The PDK used here is IHP SG13G2 with a modified .lib file: the timing, capacitance and power values were changed, while the .lef, .gds and wire RC files are unchanged. All results below are for the modified .lib, and differ from what the original PDK gives.

<file path="config.mk">
export PLATFORM = ihp-sg13g2
export DESIGN_NAME = soduku_controller
export DESIGN_NICKNAME = d
export VERILOG_FILES = /design/src/rtl/soduku_controller.sv
export SDC_FILE = /design/constraint.sdc
export NUM_CORES = 2
export LEC_CHECK = 0
export BUFFER_PORTS_ARGS = -buffer_cell sg13g2_buf_2
export CAP_MARGIN = 20
export CORE_ASPECT_RATIO = 1.5
export CORE_UTILIZATION = 50
export DETAILED_ROUTE_END_ITERATION = 12
export GPL_TIMING_DRIVEN = 0
export HOLD_SLACK_MARGIN = 0.05
export LIB_FILES = /design/modified/sg13g2_stdcell_typ_1p20V_25C.lib
export PLACE_DENSITY = 0.77
export RECOVER_POWER = 50
export SLEW_MARGIN = 20
export SYNTH_ARGS = -nofsm -noshare
export SYNTH_HDL_FRONTEND = slang
export SYNTH_SLANG_ARGS = --single-unit
</file>
<file path="constraint.sdc">
create_clock -name clk_in -period 99.6 [get_ports clk_in]
set_input_delay 19.92 -clock clk_in [delete_from_list [all_inputs] [get_ports clk_in]]
set_output_delay 19.92 -clock clk_in [all_outputs]
set_load 0.05 [all_outputs]
</file>
<file path="src/rtl/soduku_controller.sv">
// soduku_controller: captures a puzzle, loads it into soduku_solver, and reports solved/stuck/timeout; start is ignored while busy.
// Define SODUKU_CTRL_CHECK_EN to insert a 27-cycle row/column/square validity scan between solve detection and DONE.
module soduku_controller #(
    parameter int GRID_SIZE     = 9,
    parameter int STABLE_CYCLES = 4,
    parameter int MAX_CYCLES    = 1023,
    parameter int CNT_W         = 10
) (
    input  logic                             clk_in,
    input  logic                             reset_in,
    input  logic                             start_in,
    input  logic                             abort_in,
    input  logic [4*GRID_SIZE*GRID_SIZE-1:0] board_in,
    input  logic [4*GRID_SIZE*GRID_SIZE-1:0] solver_board_in,
    output logic                             solver_reset_out,
    output logic [4*GRID_SIZE*GRID_SIZE-1:0] solver_board_out,
    output logic                             busy_out,
    output logic                             done_out,
    output logic                             solved_out,
    output logic                             stuck_out,
    output logic                             timeout_out,
    output logic                             valid_out,
    output logic [CNT_W-1:0]                 iterations_out,
    output logic [4*GRID_SIZE*GRID_SIZE-1:0] board_out
);
    localparam int CELLS = GRID_SIZE * GRID_SIZE;
    localparam int SW    = $clog2(STABLE_CYCLES + 1);

`ifdef SODUKU_CTRL_CHECK_EN
    typedef enum logic [2:0] {IDLE, LOAD, RUN, CHECK, DONE} state_t;
    localparam state_t SOLVE_NXT = CHECK;
`else
    typedef enum logic [2:0] {IDLE, LOAD, RUN, DONE} state_t;
    localparam state_t SOLVE_NXT = DONE;
`endif

    state_t             state, state_nxt;
    logic [4*CELLS-1:0] prev_reg;
    logic [SW-1:0]      stable_cnt;
    logic               has_zero, eq, stuck_hit, timeout_hit;
    logic               load_start, do_abort;

    always_comb begin
        has_zero = 1'b0;
        for (int i = 0; i < CELLS; i++)
            if (solver_board_in[4*i +: 4] == 4'd0) has_zero = 1'b1;
    end

    assign eq          = (solver_board_in == prev_reg);
    assign stuck_hit   = eq && (stable_cnt == SW'(STABLE_CYCLES - 1));
    assign timeout_hit = (iterations_out == CNT_W'(MAX_CYCLES - 1));
    assign busy_out    = (state != IDLE) && (state != DONE);
    assign done_out    = (state == DONE);
    assign load_start  = start_in && !busy_out;
    assign do_abort    = abort_in && busy_out;

`ifdef SODUKU_CTRL_CHECK_EN
    logic [4:0] grp_idx;
    logic       check_err;
    logic [8:0] grp_mask;
    logic [3:0] nib;

    // Cell index of member k of group g: rows 0..8, then columns 0..8, then 3x3 squares 0..8.
    function automatic int group_cell(input int g, input int k);
        int r, c;
        if (g < 9) begin
            r = g;
            c = k;
        end else if (g < 18) begin
            r = k;
            c = g - 9;
        end else begin
            r = ((g - 18) / 3) * 3 + k / 3;
            c = ((g - 18) % 3) * 3 + k % 3;
        end
        return r * GRID_SIZE + c;
    endfunction

    always_comb begin
        grp_mask = '0;
        nib      = '0;
        for (int k = 0; k < 9; k++) begin
            nib = board_out[4*(CELLS-1-group_cell(int'(grp_idx), k)) +: 4];
            if (nib != 4'd0 && nib <= 4'd9) grp_mask = grp_mask | (9'd1 << (nib - 4'd1));
        end
    end
`endif

    always_comb begin
        state_nxt = state;
        if (do_abort) begin
            state_nxt = IDLE;
        end else if (load_start) begin
            state_nxt = LOAD;
        end else begin
            case (state)
                LOAD: state_nxt = RUN;
                RUN: begin
                    if (!has_zero)                      state_nxt = SOLVE_NXT;
                    else if (stuck_hit || timeout_hit) state_nxt = DONE;
                end
`ifdef SODUKU_CTRL_CHECK_EN
                CHECK: if (grp_idx == 5'd26) state_nxt = DONE;
`endif
                default: ;
            endcase
        end
    end

    always_ff @(posedge clk_in or posedge reset_in) begin
        if (reset_in) state <= IDLE;
        else          state <= state_nxt;
    end

    always_ff @(posedge clk_in or posedge reset_in) begin
        if (reset_in) begin
            solver_reset_out <= 1'b1;
            solver_board_out <= '0;
            prev_reg         <= '0;
            stable_cnt       <= '0;
            iterations_out   <= '0;
            board_out        <= '0;
            solved_out       <= 1'b0;
            stuck_out        <= 1'b0;
            timeout_out      <= 1'b0;
            valid_out        <= 1'b0;
`ifdef SODUKU_CTRL_CHECK_EN
            grp_idx          <= '0;
            check_err        <= 1'b0;
`endif
        end else begin
            // Abort and start both park the solver and clear the status; board_out survives an abort.
            if (load_start || do_abort) begin
                solver_reset_out <= 1'b1;
                solved_out       <= 1'b0;
                stuck_out        <= 1'b0;
                timeout_out      <= 1'b0;
                valid_out        <= 1'b0;
            end
            if (load_start) begin
                solver_board_out <= board_in;
                iterations_out   <= '0;
                stable_cnt       <= '0;
            end else if (!do_abort) begin
                case (state)
                    LOAD: begin
                        prev_reg         <= solver_board_out;
                        solver_reset_out <= 1'b0;
                    end
                    RUN: begin
                        iterations_out <= iterations_out + 1'b1;
                        prev_reg       <= solver_board_in;
                        stable_cnt     <= eq ? stable_cnt + 1'b1 : '0;
                        if (!has_zero || stuck_hit || timeout_hit) board_out <= solver_board_in;
                        if (!has_zero) begin
                            solved_out <= 1'b1;
`ifdef SODUKU_CTRL_CHECK_EN
                            grp_idx    <= '0;
                            check_err  <= 1'b0;
`else
                            valid_out  <= 1'b1;
`endif
                        end else if (stuck_hit) begin
                            stuck_out <= 1'b1;
                        end else if (timeout_hit) begin
                            timeout_out <= 1'b1;
                        end
                    end
`ifdef SODUKU_CTRL_CHECK_EN
                    CHECK: begin
                        grp_idx <= grp_idx + 1'b1;
                        if (grp_mask != 9'h1FF) check_err <= 1'b1;
                        if (grp_idx == 5'd26) valid_out <= !check_err && (grp_mask == 9'h1FF);
                    end
`endif
                    default: ;
                endcase
            end
        end
    end
endmodule

</file>
<file path="ihp-sg13g2_excerpts/config.mk">
# Excerpt of ihp-sg13g2/config.mk
# A value set with ?= is a default, which the design's own settings replace.
export DONT_USE_CELLS += \
sg13g2_lgcp_1 \
sg13g2_sighold \
sg13g2_slgcp_1 \
sg13g2_dfrbp_2
export MIN_ROUTING_LAYER    ?= Metal2
export MAX_ROUTING_LAYER    ?= Metal5
</file>
<file path="ihp-sg13g2_excerpts/tech.lef">
# Excerpt of ihp-sg13g2/lef/sg13g2_tech.lef
LAYER Metal1
  TYPE ROUTING ;
  DIRECTION HORIZONTAL ;
  PITCH 0.42 ;
  WIDTH 0.16 ;
END Metal1
LAYER Metal2
  TYPE ROUTING ;
  DIRECTION VERTICAL ;
  PITCH 0.48 ;
  WIDTH 0.20 ;
END Metal2
LAYER Metal3
  TYPE ROUTING ;
  DIRECTION HORIZONTAL ;
  PITCH 0.42 ;
  WIDTH 0.20 ;
END Metal3
LAYER Metal4
  TYPE ROUTING ;
  DIRECTION VERTICAL ;
  PITCH 0.48 ;
  WIDTH 0.20 ;
END Metal4
LAYER Metal5
  TYPE ROUTING ;
  DIRECTION HORIZONTAL ;
  PITCH 0.42 ;
  WIDTH 0.20 ;
END Metal5
# Excerpt of ihp-sg13g2/lef/sg13g2_stdcell.lef
SITE CoreSite
  CLASS CORE ;
  SIZE 0.48 BY 3.78 ;
END CoreSite
</file>
<file path="ihp-sg13g2_excerpts/setRC.tcl">
# Excerpt of ihp-sg13g2/setRC.tcl
# Resistance in kohm and capacitance in pF, per um of wire. Final timing uses extracted values instead.
set_layer_rc -layer Metal2 -resistance 2.53519E-03 -capacitance 1.69121E-04
set_layer_rc -layer Metal3 -resistance 1.54329E-03 -capacitance 1.82832E-04
set_layer_rc -layer Metal4 -resistance 6.31424E-04 -capacitance 1.66454E-04
set_layer_rc -layer Metal5 -resistance 6.84051E-04 -capacitance 8.57431E-05
set_wire_rc -signal -resistance 2.07259E-03 -capacitance 1.73072E-04
set_wire_rc -clock -resistance 2.48603E-03 -capacitance 1.44812E-04
</file>
<file path="ihp-sg13g2_excerpts/modified/cells.lib">
/* Modified .lib (not the original IHP SG13G2 values) */
/* Excerpt of the modified library that the flow read. Cells: for some kinds of gate, the type with
   the most total area after synthesis. Some cells of the worst setup path after layout are
   included. Some of that path's arcs have their delay table, with only the index points near the
   path's slews and loads. Where several tables fit an arc's edges, the slowest sets its delay;
   tables that set no delay on this path are left out. Further tables are examples, with their first
   few index points only. Everything else is left out. */
/* /design/modified/sg13g2_stdcell_typ_1p20V_25C.lib (modified) */
library (sg13g2_stdcell_typ_1p20V_25C) {
  delay_model : table_lookup;
  capacitive_load_unit (1,pf);
  leakage_power_unit : "1pW";
  time_unit : "1ns";
  voltage_unit : "1V";
  nom_voltage : 1.2;
  power_lut_template (POWER_7x7ds1) {
    variable_1 : input_transition_time;
    variable_2 : total_output_net_capacitance;
  }
  lu_table_template (TIMING_DELAY_7x7ds1) {
    variable_1 : input_net_transition;
    variable_2 : total_output_net_capacitance;
  }
  power_lut_template (passive_POWER_7x1ds1) {
    variable_1 : input_transition_time;
  }
  cell (sg13g2_a21oi_1) {
    area : 9.072;
    cell_leakage_power : 112.187;
    pin (Y) {
      direction : "output";
      function : "!((A1*A2)+B1)";
    }
    pin (A1) {
      direction : "input";
      capacitance : 0.0036167;
      rise_capacitance : 0.0035831;
      fall_capacitance : 0.0036503;
    }
    pin (A2) {
      direction : "input";
      capacitance : 0.00365939;
      rise_capacitance : 0.00371498;
      fall_capacitance : 0.00360379;
    }
    pin (B1) {
      direction : "input";
      capacitance : 0.00345395;
      rise_capacitance : 0.00353856;
      fall_capacitance : 0.00336935;
    }
  }
  cell (sg13g2_a22oi_1) {
    area : 10.8486;
    pin (Y) {
      direction : "output";
      function : "!((A1*A2)+(B1*B2))";
      timing () {
        related_pin : "A2";
        timing_sense : negative_unate;
        timing_type : combinational;
        when : "(A1 * B1)";
        cell_fall (TIMING_DELAY_7x7ds1) {
          index_1 ("0.174, 0.3294, 0.6408");
          index_2 ("0.001, 0.0234, 0.039");
          values ( \
            "0.0872161, 0.187743, 0.246675", \
            "0.113042, 0.235272, 0.300936", \
            "0.149099, 0.310367, 0.390043" \
          );
        }
      }
    }
    pin (A1) {
      direction : "input";
      capacitance : 0.00372433;
      rise_capacitance : 0.00369668;
      fall_capacitance : 0.00375198;
    }
    pin (A2) {
      direction : "input";
      capacitance : 0.00371483;
      rise_capacitance : 0.00377647;
      fall_capacitance : 0.0036532;
    }
    pin (B1) {
      direction : "input";
      capacitance : 0.00364544;
      rise_capacitance : 0.00381006;
      fall_capacitance : 0.00348084;
    }
    pin (B2) {
      direction : "input";
      capacitance : 0.00361847;
      rise_capacitance : 0.00369455;
      fall_capacitance : 0.0035424;
    }
  }
  cell (sg13g2_and4_1) {
    area : 14.5152;
    cell_leakage_power : 135.199;
    pin (X) {
      direction : "output";
      function : "(A*B*C*D)";
      timing () {
        related_pin : "A";
        timing_sense : positive_unate;
        timing_type : combinational;
        cell_rise (TIMING_DELAY_7x7ds1) {
          index_1 ("0.0186, 0.0966");
          index_2 ("0.001, 0.0234");
          values ( \
            "0.126299, 0.218282", \
            "0.159685, 0.252428" \
          );
        }
      }
    }
    pin (A) {
      direction : "input";
      capacitance : 0.00218019;
      rise_capacitance : 0.00216789;
      fall_capacitance : 0.00219249;
    }
    pin (B) {
      direction : "input";
      capacitance : 0.00229613;
      rise_capacitance : 0.00232784;
      fall_capacitance : 0.00226441;
    }
    pin (C) {
      direction : "input";
      capacitance : 0.00229189;
      rise_capacitance : 0.00233217;
      fall_capacitance : 0.00225162;
    }
    pin (D) {
      direction : "input";
      capacitance : 0.00229922;
      rise_capacitance : 0.00234818;
      fall_capacitance : 0.00225025;
    }
  }
  cell (sg13g2_buf_2) {
    area : 9.072;
    cell_leakage_power : 123.451;
    pin (X) {
      direction : "output";
      function : "A";
      timing () {
        related_pin : "A";
        timing_sense : positive_unate;
        timing_type : combinational;
        cell_rise (TIMING_DELAY_7x7ds1) {
          index_1 ("0.0186, 0.0966");
          index_2 ("0.001, 0.0468");
          values ( \
            "0.0426119, 0.0959135", \
            "0.0710664, 0.125189" \
          );
        }
      }
    }
    pin (A) {
      direction : "input";
      capacitance : 0.00269784;
      rise_capacitance : 0.00274289;
      fall_capacitance : 0.00265279;
    }
  }
  cell (sg13g2_dfrbpq_1) {
    area : 48.9888;
    cell_leakage_power : 377.782;
    pin (Q) {
      direction : "output";
      function : "IQ";
      timing () {
        related_pin : "CLK";
        timing_sense : non_unate;
        timing_type : rising_edge;
        cell_rise (TIMING_DELAY_7x7ds1) {
          index_1 ("0.0186, 0.0966");
          index_2 ("0.001, 0.0234");
          values ( \
            "0.115671, 0.163951", \
            "0.143473, 0.192179" \
          );
        }
      }
    }
    pin (CLK) {
      direction : "input";
      capacitance : 0.00371137;
      rise_capacitance : 0.00397893;
      fall_capacitance : 0.00339922;
      internal_power () {
        rise_power (passive_POWER_7x1ds1) {
          index_1 ("0.0186, 0.0966");
          values ( \
            "0.00916884, 0.00884821" \
          );
        }
      }
    }
    pin (D) {
      direction : "input";
      capacitance : 0.00190229;
      rise_capacitance : 0.00188877;
      fall_capacitance : 0.00191582;
    }
    pin (RESET_B) {
      direction : "input";
      capacitance : 0.00681612;
      rise_capacitance : 0.00682943;
      fall_capacitance : 0.00680503;
    }
    ff (IQ,IQN) {
      clear : "RESET_B'";
      clocked_on : "CLK";
      next_state : "D";
    }
  }
  cell (sg13g2_inv_1) {
    area : 5.4432;
    cell_leakage_power : 54.1828;
    pin (Y) {
      direction : "output";
      function : "!(A)";
      timing () {
        related_pin : "A";
        timing_sense : negative_unate;
        timing_type : combinational;
        cell_rise (TIMING_DELAY_7x7ds1) {
          index_1 ("0.0186, 0.0966");
          index_2 ("0.001, 0.0234");
          values ( \
            "0.0277623, 0.114611", \
            "0.0537751, 0.171962" \
          );
        }
      }
    }
    pin (A) {
      direction : "input";
      capacitance : 0.00255203;
      rise_capacitance : 0.00259809;
      fall_capacitance : 0.00250598;
    }
  }
  cell (sg13g2_mux2_1) {
    area : 18.144;
    cell_leakage_power : 197.071;
    pin (X) {
      direction : "output";
      function : "(!S*A0)+(S*A1)";
      timing () {
        related_pin : "S";
        timing_sense : negative_unate;
        timing_type : combinational;
        when : "(A0 * !A1)";
        cell_rise (TIMING_DELAY_7x7ds1) {
          index_1 ("0.0966, 0.174, 0.3294, 0.6408");
          index_2 ("0.001, 0.0234");
          values ( \
            "0.209897, 0.307675", \
            "0.239098, 0.336839", \
            "0.280545, 0.378376", \
            "0.337859, 0.436026" \
          );
        }
      }
      internal_power () {
        related_pin : "S";
        rise_power (POWER_7x7ds1) {
          index_1 ("0.0186, 0.0966");
          index_2 ("0.001, 0.0234, 0.039");
          values ( \
            "0.00798756, 0.00832249, 0.00834669", \
            "0.00790718, 0.00822512, 0.00827651" \
          );
        }
      }
    }
    pin (A0) {
      direction : "input";
      capacitance : 0.0035313;
      rise_capacitance : 0.00358522;
      fall_capacitance : 0.00347736;
    }
    pin (A1) {
      direction : "input";
      capacitance : 0.00366345;
      rise_capacitance : 0.00371716;
      fall_capacitance : 0.00360975;
    }
    pin (S) {
      direction : "input";
      capacitance : 0.00641389;
      rise_capacitance : 0.00647267;
      fall_capacitance : 0.00635512;
    }
  }
  cell (sg13g2_nand4_1) {
    area : 10.8864;
    cell_leakage_power : 123.622;
    pin (Y) {
      direction : "output";
      function : "!(A*B*C*D)";
      timing () {
        related_pin : "B";
        timing_sense : negative_unate;
        timing_type : combinational;
        cell_fall (TIMING_DELAY_7x7ds1) {
          index_1 ("0.6408, 1.263");
          index_2 ("0.0234, 0.039");
          values ( \
            "0.554774, 0.72925", \
            "0.723092, 0.936766" \
          );
        }
      }
    }
    pin (A) {
      direction : "input";
      capacitance : 0.00370363;
      rise_capacitance : 0.00374419;
      fall_capacitance : 0.00366306;
    }
    pin (B) {
      direction : "input";
      capacitance : 0.00388334;
      rise_capacitance : 0.004008;
      fall_capacitance : 0.00375866;
    }
    pin (C) {
      direction : "input";
      capacitance : 0.0039075;
      rise_capacitance : 0.00404856;
      fall_capacitance : 0.00376644;
    }
    pin (D) {
      direction : "input";
      capacitance : 0.00386915;
      rise_capacitance : 0.00402644;
      fall_capacitance : 0.00371187;
    }
  }
  cell (sg13g2_nor4_1) {
    area : 10.8864;
    cell_leakage_power : 79.8094;
    pin (Y) {
      direction : "output";
      function : "!(A+B+C+D)";
      timing () {
        related_pin : "A";
        timing_sense : negative_unate;
        timing_type : combinational;
        cell_rise (TIMING_DELAY_7x7ds1) {
          index_1 ("0.174, 0.3294");
          index_2 ("0.0234, 0.039");
          values ( \
            "0.620574, 0.887658", \
            "0.670129, 0.938064" \
          );
        }
      }
    }
    pin (A) {
      direction : "input";
      capacitance : 0.00283741;
      rise_capacitance : 0.00280478;
      fall_capacitance : 0.00287004;
    }
    pin (B) {
      direction : "input";
      capacitance : 0.00285285;
      rise_capacitance : 0.00284418;
      fall_capacitance : 0.00286151;
    }
    pin (C) {
      direction : "input";
      capacitance : 0.00282371;
      rise_capacitance : 0.00283686;
      fall_capacitance : 0.00281056;
    }
    pin (D) {
      direction : "input";
      capacitance : 0.00269096;
      rise_capacitance : 0.00277824;
      fall_capacitance : 0.00260369;
    }
  }
  cell (sg13g2_o21ai_1) {
    area : 9.072;
    cell_leakage_power : 169.698;
    pin (Y) {
      direction : "output";
      function : "!((A1+A2)*B1)";
      timing () {
        related_pin : "A1";
        timing_sense : negative_unate;
        timing_type : combinational;
        cell_rise (TIMING_DELAY_7x7ds1) {
          index_1 ("0.0966, 0.174, 0.3294");
          index_2 ("0.0234, 0.039, 0.0648");
          values ( \
            "0.222748, 0.316395, 0.470632", \
            "0.246876, 0.340865, 0.495285", \
            "0.291033, 0.388969, 0.545112" \
          );
        }
      }
    }
    pin (A1) {
      direction : "input";
      capacitance : 0.00330412;
      rise_capacitance : 0.0033949;
      fall_capacitance : 0.00321334;
    }
    pin (A2) {
      direction : "input";
      capacitance : 0.00327379;
      rise_capacitance : 0.00345699;
      fall_capacitance : 0.00309059;
    }
    pin (B1) {
      direction : "input";
      capacitance : 0.00314544;
      rise_capacitance : 0.00323363;
      fall_capacitance : 0.00305725;
    }
  }
  cell (sg13g2_or4_1) {
    area : 14.5152;
    cell_leakage_power : 101.769;
    pin (X) {
      direction : "output";
      function : "(A+B+C+D)";
      timing () {
        related_pin : "A";
        timing_sense : positive_unate;
        timing_type : combinational;
        cell_fall (TIMING_DELAY_7x7ds1) {
          index_1 ("0.174, 0.3294, 0.6408, 1.263");
          index_2 ("0.001, 0.0234, 0.039, 0.0648");
          values ( \
            "0.335529, 0.462508, 0.522581, 0.613038", \
            "0.376385, 0.506486, 0.567607, 0.658519", \
            "0.431917, 0.568997, 0.632248, 0.725484", \
            "0.496689, 0.650121, 0.717238, 0.813433" \
          );
        }
      }
    }
    pin (A) {
      direction : "input";
      capacitance : 0.00315718;
      rise_capacitance : 0.00317324;
      fall_capacitance : 0.00314111;
    }
    pin (B) {
      direction : "input";
      capacitance : 0.00304652;
      rise_capacitance : 0.00308935;
      fall_capacitance : 0.00300371;
    }
    pin (C) {
      direction : "input";
      capacitance : 0.00300656;
      rise_capacitance : 0.00306875;
      fall_capacitance : 0.00294437;
    }
    pin (D) {
      direction : "input";
      capacitance : 0.00290639;
      rise_capacitance : 0.00303362;
      fall_capacitance : 0.00277917;
    }
  }
  cell (sg13g2_xnor2_1) {
    area : 14.5152;
    cell_leakage_power : 181.133;
    pin (Y) {
      direction : "output";
      function : "!(A^B)";
      timing () {
        related_pin : "A";
        timing_sense : non_unate;
        timing_type : combinational;
        cell_rise (TIMING_DELAY_7x7ds1) {
          index_1 ("0.0186, 0.0966");
          index_2 ("0.001, 0.0234");
          values ( \
            "0.0663632, 0.227426", \
            "0.0999641, 0.266671" \
          );
        }
      }
      internal_power () {
        related_pin : "B";
        rise_power (POWER_7x7ds1) {
          index_1 ("0.0186, 0.0966");
          index_2 ("0.001, 0.0234, 0.039");
          values ( \
            "0.00922741, 0.00918906, 0.00897971", \
            "0.00883627, 0.00901914, 0.0089747" \
          );
        }
      }
    }
    pin (A) {
      direction : "input";
      capacitance : 0.0053407;
      rise_capacitance : 0.00537223;
      fall_capacitance : 0.00530917;
    }
    pin (B) {
      direction : "input";
      capacitance : 0.00483389;
      rise_capacitance : 0.00485413;
      fall_capacitance : 0.00481366;
    }
  }
}
</file>
Results with the modified .lib:
# Use of the excerpt's cells after synthesis
# lib_cell count total_area_um2
set synth_cell_usage {}
lappend synth_cell_usage {dfrbpq_1 992 48596.9}
lappend synth_cell_usage {mux2_1 1290 23405.8}
lappend synth_cell_usage {xnor2_1 315 4572.3}
lappend synth_cell_usage {buf_2 217 1968.6}
lappend synth_cell_usage {nand4_1 124 1349.9}
lappend synth_cell_usage {nor4_1 123 1339.0}
lappend synth_cell_usage {o21ai_1 11 99.8}
lappend synth_cell_usage {and4_1 5 72.6}
lappend synth_cell_usage {a21oi_1 7 63.5}
lappend synth_cell_usage {inv_1 11 59.9}
lappend synth_cell_usage {or4_1 3 43.5}
lappend synth_cell_usage {a22oi_1 3 32.5}
lappend synth_cell_usage {{other types (18)} 379 4062.4}
lappend synth_cell_usage {{all cells} 3480 85666.8}

# Cell delays on the worst setup path of the routed design
# With extracted wires. A load is pins plus wire; the timer also models wire resistance, so a delay can differ from the table's value at that load.
dict set report layout_path_start {
  kind {input -> register}
  input_arrival_ns 19.9200
}
# lib_cell pins edge_in_out input_wire_delay_ns in_slew_ns load_cap_pF cell_delay_ns
set layout_arcs {}
lappend layout_arcs {buf_2 {A -> X} {rise -> rise} 0.0000 0.0001 0.0323 0.0717}
lappend layout_arcs {nor4_2 {A -> Y} {rise -> fall} 0.0008 0.0566 0.0796 0.2071}
lappend layout_arcs {nor4_1 {A -> Y} {fall -> rise} 0.0099 0.2062 0.0390 0.8971}
lappend layout_arcs {nand4_1 {B -> Y} {rise -> fall} 0.0020 0.9940 0.0304 0.7375}
lappend layout_arcs {or4_1 {A -> X} {fall -> fall} 0.0014 0.5752 0.0373 0.6108}
lappend layout_arcs {o21ai_1 {A1 -> Y} {fall -> rise} 0.0019 0.2191 0.0315 0.3087}
lappend layout_arcs {a22oi_1 {A2 -> Y} {rise -> fall} 0.0013 0.2998 0.0036 0.1219}
lappend layout_arcs {buf_2 {A -> X} {fall -> fall} 0.0000 0.0750 0.0262 0.0922}
lappend layout_arcs {buf_4 {A -> X} {fall -> fall} 0.0002 0.0402 0.0551 0.0825}
lappend layout_arcs {buf_1 {A -> X} {fall -> fall} 0.0006 0.0431 0.0986 0.2141}
lappend layout_arcs {buf_4 {A -> X} {fall -> fall} 0.0061 0.2342 0.0323 0.1226}
lappend layout_arcs {buf_1 {A -> X} {fall -> fall} 0.0002 0.0346 0.1091 0.2270}
lappend layout_arcs {mux2_1 {S -> X} {fall -> rise} 0.0097 0.2575 0.0092 0.2972}
dict set report layout_path_end {
  t_arrival_ns 23.9446
  t_required_ns 99.8143
  path_slack_ns 75.8698
}

Results with the modified .lib:
==> results.md <==
* XOR/XNOR share of the synthesized area at under 10%
* Synthesized instance count at between 3000 and 4000
* Final Setup Violations at 0
* H-Tree Depth at 5
* Seq cells post-synth at about 1000
* Syn_nets at between 4000 and 5000
* Total negative slack at 0 ns
* DP Worst Slack at approximately 75 ns
* CP arrival at 23.94 ns
* Count leader, synth: mux2_1
* Worst-Margin Slew at 1.60 ns
* GRT Total Usage at 19.0%
* Complex-gate fraction of the synthesized area at less than 1%
* Non-Filler Instances at between 4000 and 5000
* Antenna-violating nets left at 0
* Height of the die at about 540 microns
* Fin. Hold Viols at 0
* Top-area cell type share of the netlist area at between 50% and 60%
* Total power at ~1.7 mW
* Largest net degree at the start of global routing at 17
* Internal power at ~1.1 mW
* DRC at 0
* WS Path Type: input port to flip-flop
* Final period util at 23.8%
* Required @ worst endpoint at 99.81 ns
* Critical Path End Type: flip-flop
* Number of global-route vias before repair at approximately 36000
* Minimum clock period at about 24 ns
* Main combinational cell family by area after synthesis: multiplexers
* Number of hold buffers added after cts at 0
* Clock insertion delay at the later pin of the skew report at between 0.3 and 0.4 ns
* Yosys cell types at 30
* Postcts setup bufs at 0
* Nets at ~5600
* Wirelength, routed at 306 mm
* Routed vias/inst at 7.21
* Comb power frac at 33.4%
* Multiplexer share of the synthesized area at between 20% and 30%
* Reg clk slew, reported paths at roughly 0.02 ns
* Reg power frac at around two fifths
* Fill cells at ~8000
* Worst min path class: flip-flop to flip-flop
* Post-synthesis sequential area ratio at 56.7%
* Placer Congestion at approximately 0.67
* Clk network pwr share at 25.6%
* Worst setup margin at between 70 and 80 ns
* Metal3 Routed Length at 138 mm
* Die ar. at approximately 200000 sq um
* Post-detailed-placement half-perimeter wirelength at around 260 mm
* Maximum root-to-sink buffer count at 4
* DR top layer: Metal5
* CTS Buf Count at approximately 170
* Clock Sink Count at 992
* CORE AREA at about 170000 sq um
* Wire per inst at 61.7 microns
* Switching power at about 590 uW
* Final Util at between 60% and 70%
* Drt pass-1 iters at 6
* Placed Cells at 4785
* Simple-Gate Fraction of Synth Area at under 10%
* Well Taps at 0
* Synth Flop Type: dfrbpq_1
* Outcome: complete, but fails checks
* Max Transition Viols Final at 0
* Sw frac at a little over a third
* First-pass GRT wire length at 396 mm
* Power density over the cells at 16.3 nW/um^2
* CP max FO at 8
* Ys Warns at 1
* Initial antenna violation count at 7
* Startpoint Class: input port
* P&R area growth vs syn at 21.1%
* Initial DRC count at ~3300
* Fmax at 42.1 MHz
* Root Buffer: buf_16
* Share of cells above drive strength 1 at 16.5%
* Total grt overflow at 0
* Number of gates resized after cts at 0
* Post-synth top cells: 1290 x mux2_1, 992 x dfrbpq_1, 315 x xnor2_1
* Die X at roughly 370 microns
* Max-fanout violation count at 2
* Leak at 3740 nW
* Via count at between 30000 and 40000
* Row Count at 133
* Cell Area, Synth at roughly 86000 sq um
* IO buf count at 991
* Synth area leader: dfrbpq_1
* CTS tree: done
* Metal2 Routed Length at 147 mm
* Detail Route Metal4 WL at between 15 and 20 mm
* Starting Density at 50.5%
* RSZ-0062 raised after global routing: no
* Top post-synthesis cells by area: dfrbpq_1 57%, mux2_1 27%, xnor2_1 5.3%
* Mean Syn Cell Area at 24.6 sq um
* VDD IR max at between 0.2 and 0.3 mV
* IO Count at between 1000 and 1500
* Fin Clk Skew at ~0.009 ns
* Failing checks: fanout limit
* MaxCap Viol Count at 0
* Max-Slew Margin vs Limit at between 30% and 40%
==> path summary, 6_finish.rpt <==
kind | slack (ns) | startpoint | end | cells past startpoint
hold reg to reg | 0.24 | valid_out | valid_out | 1
min in group asynchronous | 20.26 | reset_in | solver_board_out[249] | 5
hold / removal | 0.24 | valid_out | valid_out | 1
max in group asynchronous | 78.39 | reset_in | board_out[221] | 9
setup / recovery | 75.87 | solver_board_in[264] | board_out[2] | 13
setup reg to reg | 95.48 | prev_reg[158] | board_out[2] | 12
==> power by group through the flow <==
stage / clock network (mW) / logic [mW] / registers, mW
after floorplan: 0 / 0.254 / 0.840
after global placement: 0 / 0.563 / 0.770
after detailed placement: 0 / 0.579 / 0.694
after CTS: 0.428 / 0.583 / 0.692
after global routing: 0.443 / 0.591 / 0.703
final: 0.434 / 0.565 / 0.693
==> critical path, stage by stage <==
cell and delay (ns):
buf_2 0.07, nor4_2 0.21, nor4_1 0.90, nand4_1 0.74, or4_1 0.61, o21ai_1 0.31, a22oi_1 0.12, buf_2 0.09
buf_4 0.08, buf_1 0.21, buf_4 0.12, buf_1 0.23, mux2_1 0.30
==> stage by stage <==
stage / hold slack [ns] / area, sq um
6_report: 0.242 / 104000
5_1_grt: 0.252 / 104000
4_1_cts: 0.243 / 105000
3_5_place_dp: 0.239 / 96900
3_3_place_gp: 0.235 / 94700
2_1_floorplan: 0.234 / 85700
==> layer usage <==
| metal | track usage (%) | vias to the layer above |
|---|---|---|
| Metal5 | 0.179 | - |
| Metal4 | 1.54 | 72 |
| Metal3 | 30.7 | 1482 |
| Metal2 | 44.7 | 18200 |
| Metal1 | - | 16000 |
==> layout by cell type (no fill, tap or decap) <==
master and count:
mux2_1 1290, buf_1 1165, dfrbpq_1 992, buf_2 544
xnor2_1 315, buf_16 178, nand4_1 124, nor4_1 122
buf_4 52, buf_8 35, nor2_1 19, nand2_1 16
nand2b_1 12, o21ai_1 11, inv_1 11, nand3_1 10
xor2_1 10, nor3_1 8, nor4_2 8, and2_1 7
a21oi_1 7, nor2b_1 6, and4_1 5, antennanp 3
or4_1 3, a22oi_1 3, a21o_1 3, mux2_2 2
or2_1 2, or3_1 1, a221oi_1 1
==> cells by family (layout without fill, tap and decap cells) <==
group                  after synthesis  in the layout
AO/OA/AOI/OAI                       25             25
XOR/XNOR                           325            325
buffers and inverters              503           1985
flip-flops                         992            992
multiplexers                      1292           1292
other                                0              3
AND/OR/NAND/NOR                    343            343
==> cell type report <==
class	instances	area (sq um)	share of cell area, %
buffer	492	4950	4.77
multi-input combinational	1985	32100	30.9
antenna	3	16.3	0.0157
timing repair buffer	1305	10100	9.70
sequential	992	48600	46.8
clock buffer	177	8030	7.74
inverter	11	59.9	0.0577
Power figures use the tool's default switching activity.
